**src/rtl/div32x16_signed.sv**
```systemverilog
// Sequential signed divider: 2N-bit dividend / N-bit divisor, radix-2 restoring on magnitudes.
// Optional macro DIV_ZERO_FAST_EN: a zero divisor skips the iteration phase and completes in one cycle.
module div32x16_signed #(
  parameter int N = 16
) (
  input  logic           clk,
  input  logic           rst_n,
  input  logic           start,
  input  logic [2*N-1:0] A,
  input  logic [N-1:0]   B,
  output logic           busy,
  output logic           done,
  output logic [N-1:0]   q,
  output logic [N-1:0]   r,
  output logic           div_zero,
  output logic           ovf
);

  // Handshake: start is sampled only in IDLE; busy covers CALC; done pulses one cycle
  // with q/r/div_zero/ovf, which then hold until the next done.
  localparam int CW = $clog2(2*N);
  localparam logic [2*N-1:0] QPOS    = {{(N+1){1'b0}}, {(N-1){1'b1}}};
  localparam logic [2*N-1:0] QNEG    = {{N{1'b0}}, 1'b1, {(N-1){1'b0}}};
  localparam logic [N-1:0]   SAT_POS = {1'b0, {(N-1){1'b1}}};
  localparam logic [N-1:0]   SAT_NEG = {1'b1, {(N-1){1'b0}}};

  typedef enum logic [1:0] {IDLE, CALC, FIX} state_t;

  state_t         state;
  logic [CW-1:0]  cnt;
  logic [2*N-1:0] dvd;
  logic [N-1:0]   rem;
  logic [N-1:0]   bmag;
  logic           sa;
  logic           sb;
  logic           bz;

  logic [2*N-1:0] amag_in;
  logic [N-1:0]   bmag_in;
  logic [N:0]     rem_sh;
  logic           ge;
  logic [N-1:0]   rem_nx;
  logic           q_neg;
  logic           over;
  logic [N-1:0]   q_norm;
  logic [N-1:0]   r_norm;

  always_comb begin
    amag_in = A[2*N-1] ? -A : A;
    bmag_in = B[N-1] ? -B : B;
    rem_sh  = {rem, dvd[2*N-1]};
    // The partial remainder stays below |B|, so the subtraction result always fits in N bits.
    ge      = rem_sh[N] | (rem_sh[N-1:0] >= bmag);
    rem_nx  = ge ? (rem_sh[N-1:0] - bmag) : rem_sh[N-1:0];
    q_neg   = sa ^ sb;
    over    = q_neg ? (dvd > QNEG) : (dvd > QPOS);
    q_norm  = q_neg ? -dvd[N-1:0] : dvd[N-1:0];
    r_norm  = sa ? -rem : rem;
  end

  always_ff @(posedge clk) begin
    if (!rst_n) begin
      state    <= IDLE;
      cnt      <= '0;
      dvd      <= '0;
      rem      <= '0;
      bmag     <= '0;
      sa       <= 1'b0;
      sb       <= 1'b0;
      bz       <= 1'b0;
      busy     <= 1'b0;
      done     <= 1'b0;
      q        <= '0;
      r        <= '0;
      div_zero <= 1'b0;
      ovf      <= 1'b0;
    end else begin
      done <= 1'b0;
      case (state)
        IDLE: begin
          if (start) begin
            sa   <= A[2*N-1];
            sb   <= B[N-1];
            bz   <= (B == '0);
            dvd  <= amag_in;
            bmag <= bmag_in;
            rem  <= '0;
            cnt  <= '0;
`ifdef DIV_ZERO_FAST_EN
            if (B == '0) begin
              state <= FIX;
            end else begin
              state <= CALC;
              busy  <= 1'b1;
            end
`else
            state <= CALC;
            busy  <= 1'b1;
`endif
          end
        end
        CALC: begin
          rem <= rem_nx;
          dvd <= {dvd[2*N-2:0], ge};
          cnt <= cnt + 1'b1;
          if (cnt == CW'(2*N-1)) state <= FIX;
        end
        FIX: begin
          done  <= 1'b1;
          busy  <= 1'b0;
          state <= IDLE;
          if (bz) begin
            q        <= sa ? SAT_NEG : SAT_POS;
            r        <= '0;
            div_zero <= 1'b1;
            ovf      <= 1'b0;
          end else if (over) begin
            q        <= q_neg ? SAT_NEG : SAT_POS;
            r        <= '0;
            div_zero <= 1'b0;
            ovf      <= 1'b1;
          end else begin
            q        <= q_norm;
            r        <= r_norm;
            div_zero <= 1'b0;
            ovf      <= 1'b0;
          end
        end
        default: state <= IDLE;
      endcase
    end
  end

endmodule

```
**config.mk**
```make
export PLATFORM = ihp-sg13g2
export DESIGN_NAME = div32x16_signed
export DESIGN_NICKNAME = d
export VERILOG_FILES = /design/src/rtl/div32x16_signed.sv
export SDC_FILE = /design/constraint.sdc
export NUM_CORES = 1
export LEC_CHECK = 0
export BUFFER_PORTS_ARGS = -buffer_cell sg13g2_buf_2
export CAP_MARGIN = 15
export CORE_MARGIN = 24
export CORE_UTILIZATION = 33
export DETAILED_ROUTE_END_ITERATION = 7
export PLACE_DENSITY = 0.54
export SLEW_MARGIN = 20
export SYNTH_ARGS = -nofsm -noshare
export SYNTH_HDL_FRONTEND = slang
export SYNTH_SLANG_ARGS = --single-unit
```
**constraint.sdc**
```tcl
create_clock -name clk -period 3.3 [get_ports clk]
set_input_delay 0.825 -clock clk [delete_from_list [all_inputs] [get_ports clk]]
set_output_delay 0.825 -clock clk [all_outputs]
set_load 0.02 [all_outputs]
```
==> results.md, run 1 <==
- CP Class: input pin to flip-flop
- FF-to-FF path depth: 11
- Post-DP HPWL: 24.7 mm
- Clock Latency Late Sink: ~0.3 ns
- Yosys top cell area share: roughly two fifths
- Die area: approximately 64000 um^2
- CTS tree: done
- Total Power: between 3 and 4 mW
- IO Pins: 87
- Crit path cell chain: buf_2 -> or4_1 -> nor4_2 -> nand4_1 -> or3_1 -> or3_1 -> o21ai_1 -> xnor2_1 -> o21ai_1 -> a21oi_1
- Via count: 7091
- Via density: 5.88
- Skew final: about 0.0036 ns
- Clock tree buffer depth: 2
- GR Util All Layers: under 10%
- Synth cell count leaders: nand2_1 (112), dfrbpq_1 (110), o21ai_1 (106), nor2_1 (96), buf_1 (80)
- Post-CTS sizing: 0
- Initial antenna violation count: 0
- RSZ-0062 raised after global routing: false
- Cell variety after synth: 32
- Metal2 WL: 14.8 mm
- Area growth from synthesis to layout: 15.6%
- Highest metal used: Metal4
- Element type at the critical path end: flip-flop
- Yosys warns: 1
- Max IR drop VDD: approximately 0.014 V
- N_taps: 0
- CTS sink cnt: 110
- Core Util, Final: between 30% and 40%
- Reg2Reg Launch Point: rem[2]$_SDFFE_PN0P_
- HP Start: r[9]$_SDFFE_PN0P_
- Cell Rows: 53
- Synth area leaders: dfrbpq_1 (39%), o21ai_1 (6.9%), xnor2_1 (6.3%), nand2_1 (5.9%), nor2_1 (5.0%)
- Fin. max-slew vios: 0
- Crit path from: A[1]
- DRC violations left: 0
- # nets final: between 1k and 1.5k
- Max_cap viols: 0
- # H-tree levels: 4
- Final hold viol count: 0
- Largest net degree at the start of global routing: 17
- Final Cell Area: 16000 um^2
- Placed cell count: about 1.2k
- Detailed Route WL: just over 30 mm
- Clk pwr share: a little under a third
- R2R Path End: rem[7]$_SDFFE_PN0P_
- Critical Path Source Type: input pin
- Top cell type by total area after synthesis: dfrbpq_1
- Die Wd: around 250 um
- Worst endpoint data arrival time: 2.57 ns
- WL/cell: around 25 um
- Seq pwr share: 54.4%
- Detailed Routing Iterations Pass 1: 4
- Final setup violation count: 0
- Seq cells post-synth: 110
- Mapped Cells: a little over 1k
- GPL Wtd Cong: ~0.50
- Share of layout cells above drive strength 1: under 10%
- Setup Total Neg Slack: 0 ns
- Failing checks: max-fanout violations
- Sw Ratio: between 20% and 30%
- Fill cells: ~2.7k
- Starting Density: roughly 34%
- First-pass GRT wire length: ~48 mm
- Pwr/cell area: between 200 and 250 nW/um^2
- Number of inserted diodes: 0
- CP max FO: 6
- Seq/Total Area, Yosys: roughly two fifths
- Net switching power: roughly 0.76 mW
- DR iter-0 viols: slightly above 300
- Final Instance Count excl. Fillers: approximately 1.2k
- Part of the power in combinational logic: between 10 and 15%
- Number of buffers created by CTS: 17
- Root Driver: buf_8
- # hold bufs at CTS: 0
- Max-fanout violation count: 1
- Outcome: complete, but fails checks
- Post-CTS setup buffers: 0
- Core outline area: a little over 40000 um^2
- Hold Path Sink: r[9]$_SDFFE_PN0P_
- WL Metal4: between 200 and 300 um
- Top_reg_cell synth: dfrbpq_1
- Max frequency: 418 MHz
- Worst Tran Pin Value: around 0.45 ns
- Worst min-delay path class: flip-flop to flip-flop
- Sequential standard cell area: approximately 5400 um^2
- Worst Hold Path Cells: 2
- Worst slew margin: 82.0%
- Slowest stage cell, crit path: nand4_1
- Clk slew on worst S/H paths: roughly 0.03 ns
- Post-synthesis cell area: about 14000 um^2
- Port buffer count: 86
- Worst EP required: around 3.5 ns
- Max incr delay on CP: between 0.2 and 0.3 ns
- Footprint of the multi-input gates: roughly 7500 um^2
- Chip height: roughly 250 um
- Final Cycle Share: about 73%
- Leakage: ~1600 nW
- Min cycle time layout: 2.40 ns
- Placed cell areas: around 15000 um^2
- Most frequent cell after synthesis: nand2_1
- Metal3 Wirelength: ~15 mm
- Antenna Nets Post-Route: 0
- Reg2reg setup slack: about 1.1 ns
- Vias in the first global route: 7344
- Overflow after GRT: 0
- Synthesized area per cell: roughly 14 um^2
- Pint: 2.81 mW
==> sequential cells by signal, indices dropped and copies added (netlist names), 2 cells and up <==
register,count
bmag,16
cnt,5
dvd,32
q,16
r,16
rem,16
state,2
==> final cells by class <==
cell class / count / share of cell area (%)
clock inverter: 2 / 0.0679
inverter: 42 / 1.43
multi-input combinational: 759 / 46.8
timing repair buffer: 165 / 8.44
tie: 110 / 4.98
sequential: 110 / 33.6
clock buffer: 17 / 4.67
==> cell usage in the layout, fill, tap and decap left out, drive strengths merged, types with 4 or more instances in the layout <==
cell type | synthesis | routed
inv | 42 | 44
buf | 94 | 182
tiehi | 1 | 110
nand2 | 113 | 113
o21ai | 106 | 106
nor3 | 39 | 39
dfrbpq | 110 | 110
nand4 | 28 | 28
nor4 | 16 | 16
a22oi | 35 | 35
xnor2 | 60 | 60
nand3 | 22 | 22
a221oi | 19 | 19
or4 | 13 | 13
or3 | 6 | 6
mux2 | 5 | 5
a21o | 15 | 15
and3 | 5 | 5
xor2 | 28 | 28
nand3b | 6 | 6
nand2b | 23 | 23
nor2b | 27 | 27
nor2 | 96 | 96
a21oi | 76 | 76
and2 | 4 | 4
or2 | 14 | 14
==> logic make-up (layout without fill, tap and decap cells) <==
group	Yosys count	count (layout)	synth area share [%]
XOR/XNOR	88	88	9.20
AND/OR/NAND/NOR	415	415	26.3
other	1	110	0.0523
multiplexers	5	5	0.653
flip-flops	110	110	38.8
AO/OA/AOI/OAI	251	251	18.0
buffers and inverters	136	226	7.02
==> worst max-delay path, delay by kind of cell <==
kind            cells  cell delay [ns]
compound gates      3             0.29
xor+xnor            1             0.12
buf+inv             1             0.07
simple gates        5             1.27
==> per-layer routing <==
layer	up-vias	GRT usage, %
Metal1	3833	-
Metal2	3184	13.5
Metal3	74	11.6
Metal4	0	0
Metal5	-	0
==> worst max path at each step <==
stage	depth (start not counted)	to
floorplan	12	dvd[24]$_SDFFE_PN0P_
global placement	10	dvd[23]$_SDFFE_PN0P_
detailed placement	10	dvd[20]$_SDFFE_PN0P_
CTS	10	dvd[20]$_SDFFE_PN0P_
global route	10	dvd[23]$_SDFFE_PN0P_
finish	10	dvd[21]$_SDFFE_PN0P_
==> metrics by stage <==
step	worst slack (ns)	hold WS, ns
floorplan	0.857	0.280
global placement	0.649	0.275
detailed placement	0.614	0.276
CTS	0.931	0.286
global route	0.800	0.301
finish	0.905	0.279
==> power groups by stage <==
stage | clock (mW) | sequential [mW] | combinational (mW)
final | 1.11 | 1.94 | 0.519
after global routing | 1.18 | 1.95 | 0.582
after CTS | 1.13 | 1.94 | 0.518
after detailed placement | 0 | 1.96 | 0.515
after global placement | 0 | 1.96 | 0.511
after floorplan | 0 | 1.92 | 0.410
Note: power is estimated with default switching activity, not from simulation.
==> inputs of run 2 (changes only) <==
Clock period 3.3 ns to 2.4 ns, I/O delays scaled along.
==> results.md, run 2 (synthesized netlist as in run 1, its figures left out) <==
- Worst min-delay path class: flip-flop to flip-flop
- # nets final: 1265 (+0.72%)
- Detailed Route WL: 30.5 mm (+0.58%)
- DRC violations left: 0 (unchanged)
- Net switching power: 1.05 mW (+39%)
- Clock Latency Late Sink: 0.31 ns (about the same)
- Min cycle time layout: roughly 2 ns
- Commonest non-fill, non-tap cell in the layout: nand2_1
- Sw Ratio: 21.3% (+0.10 points)
- Clk pwr share: 31.2% (about the same)
- Largest net degree at the start of global routing: 17 (unchanged)
- Pwr/cell area: 305 nW/um^2 (+37%)
- Critical Path Source Type: flip-flop
- Part of the power in combinational logic: 14.7% (+0.2 points)
- RSZ-0062 raised after global routing: false
- Worst Tran Pin Value: 0.495 ns (+0.0441 ns)
- Number of inserted diodes: 0 (unchanged)
- Post-CTS setup buffers: 0 (unchanged)
- # hold bufs at CTS: 0 (unchanged)
- CTS tree: done
- Via density: 5.86 (-0.38%)
- Pint: 3.88 mW (+38%)
- Worst slew margin: 80.2% (-1.8 points)
- GR Util All Layers: 6.34% (+0.092 points)
- Max IR drop VDD: 0.00475 V (-65%)
- Skew final: 0.0165 ns (+0.0129 ns)
- CP max FO: 6 (unchanged)
- Commonest cells after routing, fill and taps aside: nand2_1 (112), dfrbpq_1 (110), tiehi (110)
- Element type at the critical path end: flip-flop
- Number of buffers created by CTS: 17 (unchanged)
- Fin. max-slew vios: 0 (unchanged)
- CP Class: flip-flop to flip-flop
- Fill cells: 2691 (-0.92%)
- HP Start: r[8]$_SDFFE_PN0P_
- Detailed Routing Iterations Pass 1: 4 (unchanged)
- Max frequency: 496 MHz
- Initial antenna violation count: 0 (unchanged)
- Final Cycle Share: a little over four fifths
- First-pass GRT wire length: 47.9 mm (+0.91%)
- Via count: 7117 (+0.37%)
- Port buffer count: 86 (unchanged)
- Die area: 64100 um^2 (unchanged)
- Antenna Nets Post-Route: 0 (unchanged)
- Failing checks: max-fanout violations
- Core outline area: 41100 um^2 (unchanged)
- Largest Register: dvd
- Vias in the first global route: 7410 (+0.90%)
- GPL Wtd Cong: 0.508 (+1.5%)
- Post-CTS sizing: 0 (unchanged)
- Cell Rows: 53 (unchanged)
- Overflow after GRT: 0 (unchanged)
- N_taps: 0 (unchanged)
- Post-DP HPWL: 24.7 mm (about the same)
- Setup Total Neg Slack: 0 ns (unchanged)
- Share of layout cells above drive strength 1: 9.23% (+0.35 points)
- DR iter-0 viols: 296 (-2.3%)
- Seq pwr share: 54.1% (-0.3 points)
- Final hold viol count: 0 (unchanged)
- Final setup violation count: 0 (unchanged)
- Starting Density: 33.8% (unchanged)
- IO Pins: 87 (unchanged)
- Crit path from: dvd[31]$_SDFFE_PN0P_
- Chip height: 253 um (unchanged)
- Max-fanout violation count: 1 (unchanged)
- Clock tree buffer depth: 2 (unchanged)
- Area growth from synthesis to layout: 16.2%
- Die Wd: 253 um (unchanged)
- CTS sink cnt: 110 (unchanged)
- Total Power: 4.93 mW (+38%)
- Worst endpoint data arrival time: 2.21 ns (-0.36 ns)
- Max FFs per register: 32 (unchanged)
- Leakage: 1610 nW (about the same)
- Max_cap viols: 0 (unchanged)
- Reg2Reg Launch Point: dvd[31]$_SDFFE_PN0P_
- Outcome: complete, but fails checks
- Root Driver: buf_8
- WL/cell: 25.1 um (-0.16%)
- Worst EP required: 2.60 ns (-0.87 ns)
- # H-tree levels: 4 (unchanged)
- Clk slew on worst S/H paths: 0.03 ns (about the same)
-- run 2: changes by cell type in the layout (fill, tap and decap cells not counted), sizes merged --
cell  before  now
buf      182  191
-- run 2: power groups by stage --
| stage | Sequential (mW) | Clock, mW | Combinational, mW |
|---|---|---|---|
| after global placement | 2.69 | 0 | 0.716 |
| final | 2.67 | 1.54 | 0.725 |
| after CTS | 2.67 | 1.58 | 0.722 |
| after floorplan | 2.64 | 0 | 0.564 |
| after detailed placement | 2.69 | 0 | 0.718 |
| after global routing | 2.68 | 1.65 | 0.813 |
-- run 2: final cells by class --
type                            instances  area (um^2)  share of cell area, %
Clock inverter                          2         10.9                 0.0675
Tie cell                              110          798                   4.95
Inverter                               42          229                   1.42
Multi-Input combinational cell        759         7510                   46.6
Clock buffer                           17          749                   4.65
Timing Repair Buffer                  174         1440                   8.94
Sequential cell                       110         5390                   33.4
-- run 2: per-layer routing --
metal   vias up  GRT usage [%]  wire [um]
Metal5        -              0          0
Metal4        0        0.00670        539
Metal3       91           11.7      15300
Metal2     3180           13.8      14600
Metal1     3846              -          -
-- run 2: metrics by stage --
| stage | util [%] | cells | setup WS (ns) | hold slack (ns) | area, um^2 |
|---|---|---|---|---|---|
| after detailed placement | 37.4 | 1195 | 0.129 | 0.276 | 15400 |
| final | 39.3 | 1214 | 0.384 | 0.280 | 16100 |
| after CTS | 39.3 | 1214 | 0.381 | 0.286 | 16100 |
| after global routing | 39.3 | 1214 | 0.213 | 0.295 | 16100 |
| after global placement | 37.4 | 1195 | 0.147 | 0.274 | 15400 |
| after floorplan | - | 1115 | 0.182 | 0.280 | 14700 |
-- run 2: worst max-delay path, stage by stage (launching register included) --
cell,delay (ns)
dfrbpq_1,0.27
nor2b_1,0.16
buf_1,0.13
a22oi_1,0.10
nand4_1,0.32
a221oi_1,0.35
o21ai_1,0.15
and3_1,0.13
or2_1,0.11
a221oi_1,0.12
nand2_1,0.07
-- run 2: final timing paths --
kind,end,slack (ns),cells past startpoint
max,rem[9]$_SDFFE_PN0P_,0.38,10
min,r[8]$_SDFFE_PN0P_,0.28,2
max reg2reg,rem[9]$_SDFFE_PN0P_,0.38,10
min reg2reg,r[8]$_SDFFE_PN0P_,0.28,2
==> inputs of run 3 (changes only) <==
Settings changed: ABC_AREA from default to 1.
Clock period 2.4 ns to 2 ns, I/O delays scaled along.
==> results.md, run 3 <==
- Mapped Cells: 959 (-4.7%)
- Net switching power: 1.60 mW (+53%)
- Root Driver: buf_8
- RSZ-0062 raised after global routing: true
- Post-DP HPWL: 23.4 mm (-5.4%)
- Final worst slack: -0.214 ns (-0.598 ns)
- Commonest non-fill, non-tap cell in the layout: buf_1
- Final Cycle Share: 111%
- Most frequent CP cell: nor2_2
- IO Pins: 87 (unchanged)
- Fill cells: 2413 (-10%)
- Final hold viol count: 0 (unchanged)
- Die area: 60200 um^2 (-6.0%)
- Pwr/cell area: 383 nW/um^2 (+25%)
- Number of inserted diodes: 0 (unchanged)
- Top cell type by total area after synthesis: dfrbpq_1
- Placed cell count: 1263 (+5.7%)
- Overflow after GRT: 0 (unchanged)
- WL/cell: 21.8 um (-13%)
- Port buffer count: 86 (unchanged)
- Die Wd: 245 um (-3.0%)
- Worst min-delay path class: flip-flop to flip-flop
- Via density: 5.22 (-11%)
- Seq pwr share: 47.6% (-6.5 points)
- Max-fanout violation count: 1 (unchanged)
- Max FFs per register: 32 (unchanged)
- Vias in the first global route: 7673 (+3.5%)
- Share of layout cells above drive strength 1: 18.5% (+9.3 points)
- DR iter-0 viols: 254 (-14%)
- Fin. max-slew vios: 0 (unchanged)
- Metal3 Wirelength: 12.7 mm (-17%)
- Seq cells post-synth: 110 (unchanged)
- Buf/Inv on CP: 4 (+3)
- CTS tree: done
- Reg2reg setup slack: -0.16 ns (-0.54 ns)
- Worst Tran Pin Value: 0.268 ns (-0.227 ns)
- Pint: 5.15 mW (+33%)
- Worst slew margin: 89.3% (+9.1 points)
- Crit path from: A[0]
- GR Util All Layers: 6.81% (+0.47 points)
- Worst slack, placed: -0.507 ns (-0.636 ns)
- Clock tree buffer depth: 2 (unchanged)
- Detailed Routing Iterations Pass 1: 4 (unchanged)
- Detailed Route WL: 30.7 mm (+0.71%)
- Largest net degree at the start of global routing: 17 (unchanged)
- Largest Register: dvd
- Starting Density: 33.8% (about the same)
- Cell variety after synth: 36 (+13%)
- Most frequent cell after synthesis: nand2_1
- Synth area leaders: dfrbpq_1 (42%), nand2_1 (9.2%), a21oi_1 (9.0%), o21ai_1 (8.9%), xnor2_1 (7.1%)
- Min cycle time layout: approximately 2.2 ns
- CP max FO: 3 (-3)
- Chip height: 245 um (-3.0%)
- CTS sink cnt: 110 (unchanged)
- Critical Path Source Type: input pin
- Part of the power in combinational logic: 24.8% (+10 points)
- Top_reg_cell synth: dfrbpq_1
- Leakage: 1350 nW (-16%)
- Crit-path leading delay family: simple AND/OR/NAND/NOR gates
- Area growth from synthesis to layout: 37.1%
- N_taps: 0 (unchanged)
- Antenna Nets Post-Route: 0 (unchanged)
- GPL Wtd Cong: 0.508 (about the same)
- Initial antenna violation count: 0 (unchanged)
- Clock Latency Late Sink: 0.31 ns (about the same)
- HP Start: r[3]$_SDFFE_PN0P_
- Core outline area: 38000 um^2 (-7.4%)
- CP Class: input pin to flip-flop
- Max frequency: 452 MHz
- # nets final: 1460 (+15%)
- Commonest cells after routing, fill and taps aside: buf_1 (255), o21ai_1 (126), a21oi_1 (111)
- Element type at the critical path end: flip-flop
- Outcome: complete, but fails checks
- Metal2 WL: 17.0 mm (+17%)
- Synthesized area per cell: 13.4 um^2 (-2.8%)
- DRC violations left: 0 (unchanged)
- Clk slew on worst S/H paths: 0.03 ns (about the same)
- Failing checks: max-fanout violations, negative setup slack
- Worst EP required: 2.18 ns (-0.42 ns)
- Clk pwr share: 27.5% (-3.7 points)
- Sw Ratio: 23.7% (+2.4 points)
- First-pass GRT wire length: 48.5 mm (+1.3%)
- Slowest stage cell, crit path: nand4_1
- Max_cap viols: 0 (unchanged)
- Number of buffers created by CTS: 17 (unchanged)
- Max IR drop VDD: 0.00827 V (+74%)
- # H-tree levels: 4 (unchanged)
- Yosys top cell area share: 41.9% (+3.1 points)
- Crit path cell chain: buf_16 -> nor2_2 -> nand4_1 -> buf_1 -> nor2_2 -> nand2_2 -> nor2_2 -> nand3_1 -> nor3_2 -> nand2_2 -> nor2_2 -> nand2_2 -> nor3_2 -> nand3_1 -> buf_4 -> buf_1 -> o21ai_1 -> o21ai_1 -> xnor2_1 -> o21ai_1 -> a21oi_1
- Post-synthesis cell area: 12900 um^2 (-7.3%)
- Yosys warns: 1 (unchanged)
- Max incr delay on CP: 0.15 ns (-0.20 ns)
- Final setup violation count: 60 (+60)
- Reg2Reg Launch Point: dvd[2]$_SDFFE_PN0P_
- WL Metal4: 981 um (+82%)
- Setup Total Neg Slack: -5.88 ns (-5.88 ns)
- Cell Rows: 51 (-3.8%)
- Via count: 7361 (+3.4%)
- Synth cell count leaders: nand2_1 (163), a21oi_1 (127), o21ai_1 (126), dfrbpq_1 (110), inv_1 (109)
- Skew final: 0.0123 ns (-0.00420 ns)
- Seq/Total Area, Yosys: 41.9% (+3.1 points)
- Final Instance Count excl. Fillers: 1409 (+16%)
- Worst endpoint data arrival time: 2.40 ns (+0.19 ns)
==> run 3: cell families (layout without fill, tap and decap cells) <==
kind of cell	after synthesis	count (layout)	share of synthesized area, %
and+or+nand+nor	332	332	21.0
AOI/OAI and AO/OA	279	279	20.4
buffers and inverters	164	505	8.41
DFF	110	110	41.9
xor gates and xnor gates	73	73	8.24
other	1	110	0.0564
==> run 3: stage by stage <==
step | power [mW] | area [um^2] | hold WS (ns) | utilization, %
2_1_floorplan | 3.98 | 13700 | 0.265 | -
3_3_place_gp | 4.40 | 15300 | 0.273 | 40.2
3_5_place_dp | 4.42 | 15300 | 0.279 | 40.2
4_1_cts | 6.54 | 17100 | 0.289 | 44.9
5_1_grt | 7.10 | 17600 | 0.313 | 46.4
6_report | 6.76 | 17600 | 0.289 | 46.4
==> run 3: final cells by class <==
class	count	area, um^2	share of cell area (%)
Clock buffer	17	749	4.25
Clock inverter	2	10.9	0.0617
Inverter	111	631	3.58
Multi-Input combinational cell	684	6760	38.3
Sequential cell	110	5400	30.6
Tie cell	110	798	4.53
Timing Repair Buffer	375	3290	18.7
==> run 3: what timing repair did <==
| item | 4_1_cts | 5_1_grt |
|---|---|---|
| gates resized for setup | 30 | 102 |
| pin swaps | 13 | 47 |
| endpoints found under the setup margin | 46 | 67 |
| setup buffers | 122 | 32 |
| hold buffers | 0 | 0 |
==> run 3: power groups by stage <==
stage               Combinational (mW)  Clock, mW  Sequential, mW
CTS                               1.41       1.91            3.22
detailed placement                1.17          0            3.24
global placement                  1.16          0            3.24
global route                      1.87       1.99            3.23
finish                            1.68       1.86            3.22
floorplan                        0.767          0            3.21
==> run 3: routing by layer <==
metal / vias up / GRT usage, % / part of all wire (%)
Metal4: 0 / 0.262 / 3.2
Metal5: - / 0 / 0
Metal3: 146 / 10.5 / 41
Metal1: 4011 / - / -
Metal2: 3204 / 17.2 / 55
==> run 3: path summary, 6_finish.rpt <==
path,to,depth (start not counted)
setup / recovery,dvd[24]$_SDFFE_PN0P_,21
hold reg to reg,r[3]$_SDFFE_PN0P_,2
hold / removal,r[3]$_SDFFE_PN0P_,2
setup reg to reg,r[13]$_SDFFE_PN0P_,23
==> run 3: worst reg2reg max path, stage by stage, from the launching register on <==
cell and delay (ns):
dfrbpq_2 0.18, inv_2 0.03, nand3_1 0.11, nand2b_2 0.16, nor2_2 0.08, buf_1 0.09, nand2_2 0.06, nor2_2 0.07
nand3_1 0.12, nor2_2 0.10, inv_2 0.04, nor2_2 0.06, inv_2 0.04, nor3_2 0.12, nand2_2 0.08, nor2_2 0.06
o21ai_1 0.07, inv_1 0.06, o21ai_1 0.10, buf_1 0.10, nor2_2 0.07, buf_8 0.10, buf_1 0.07, a21o_1 0.10
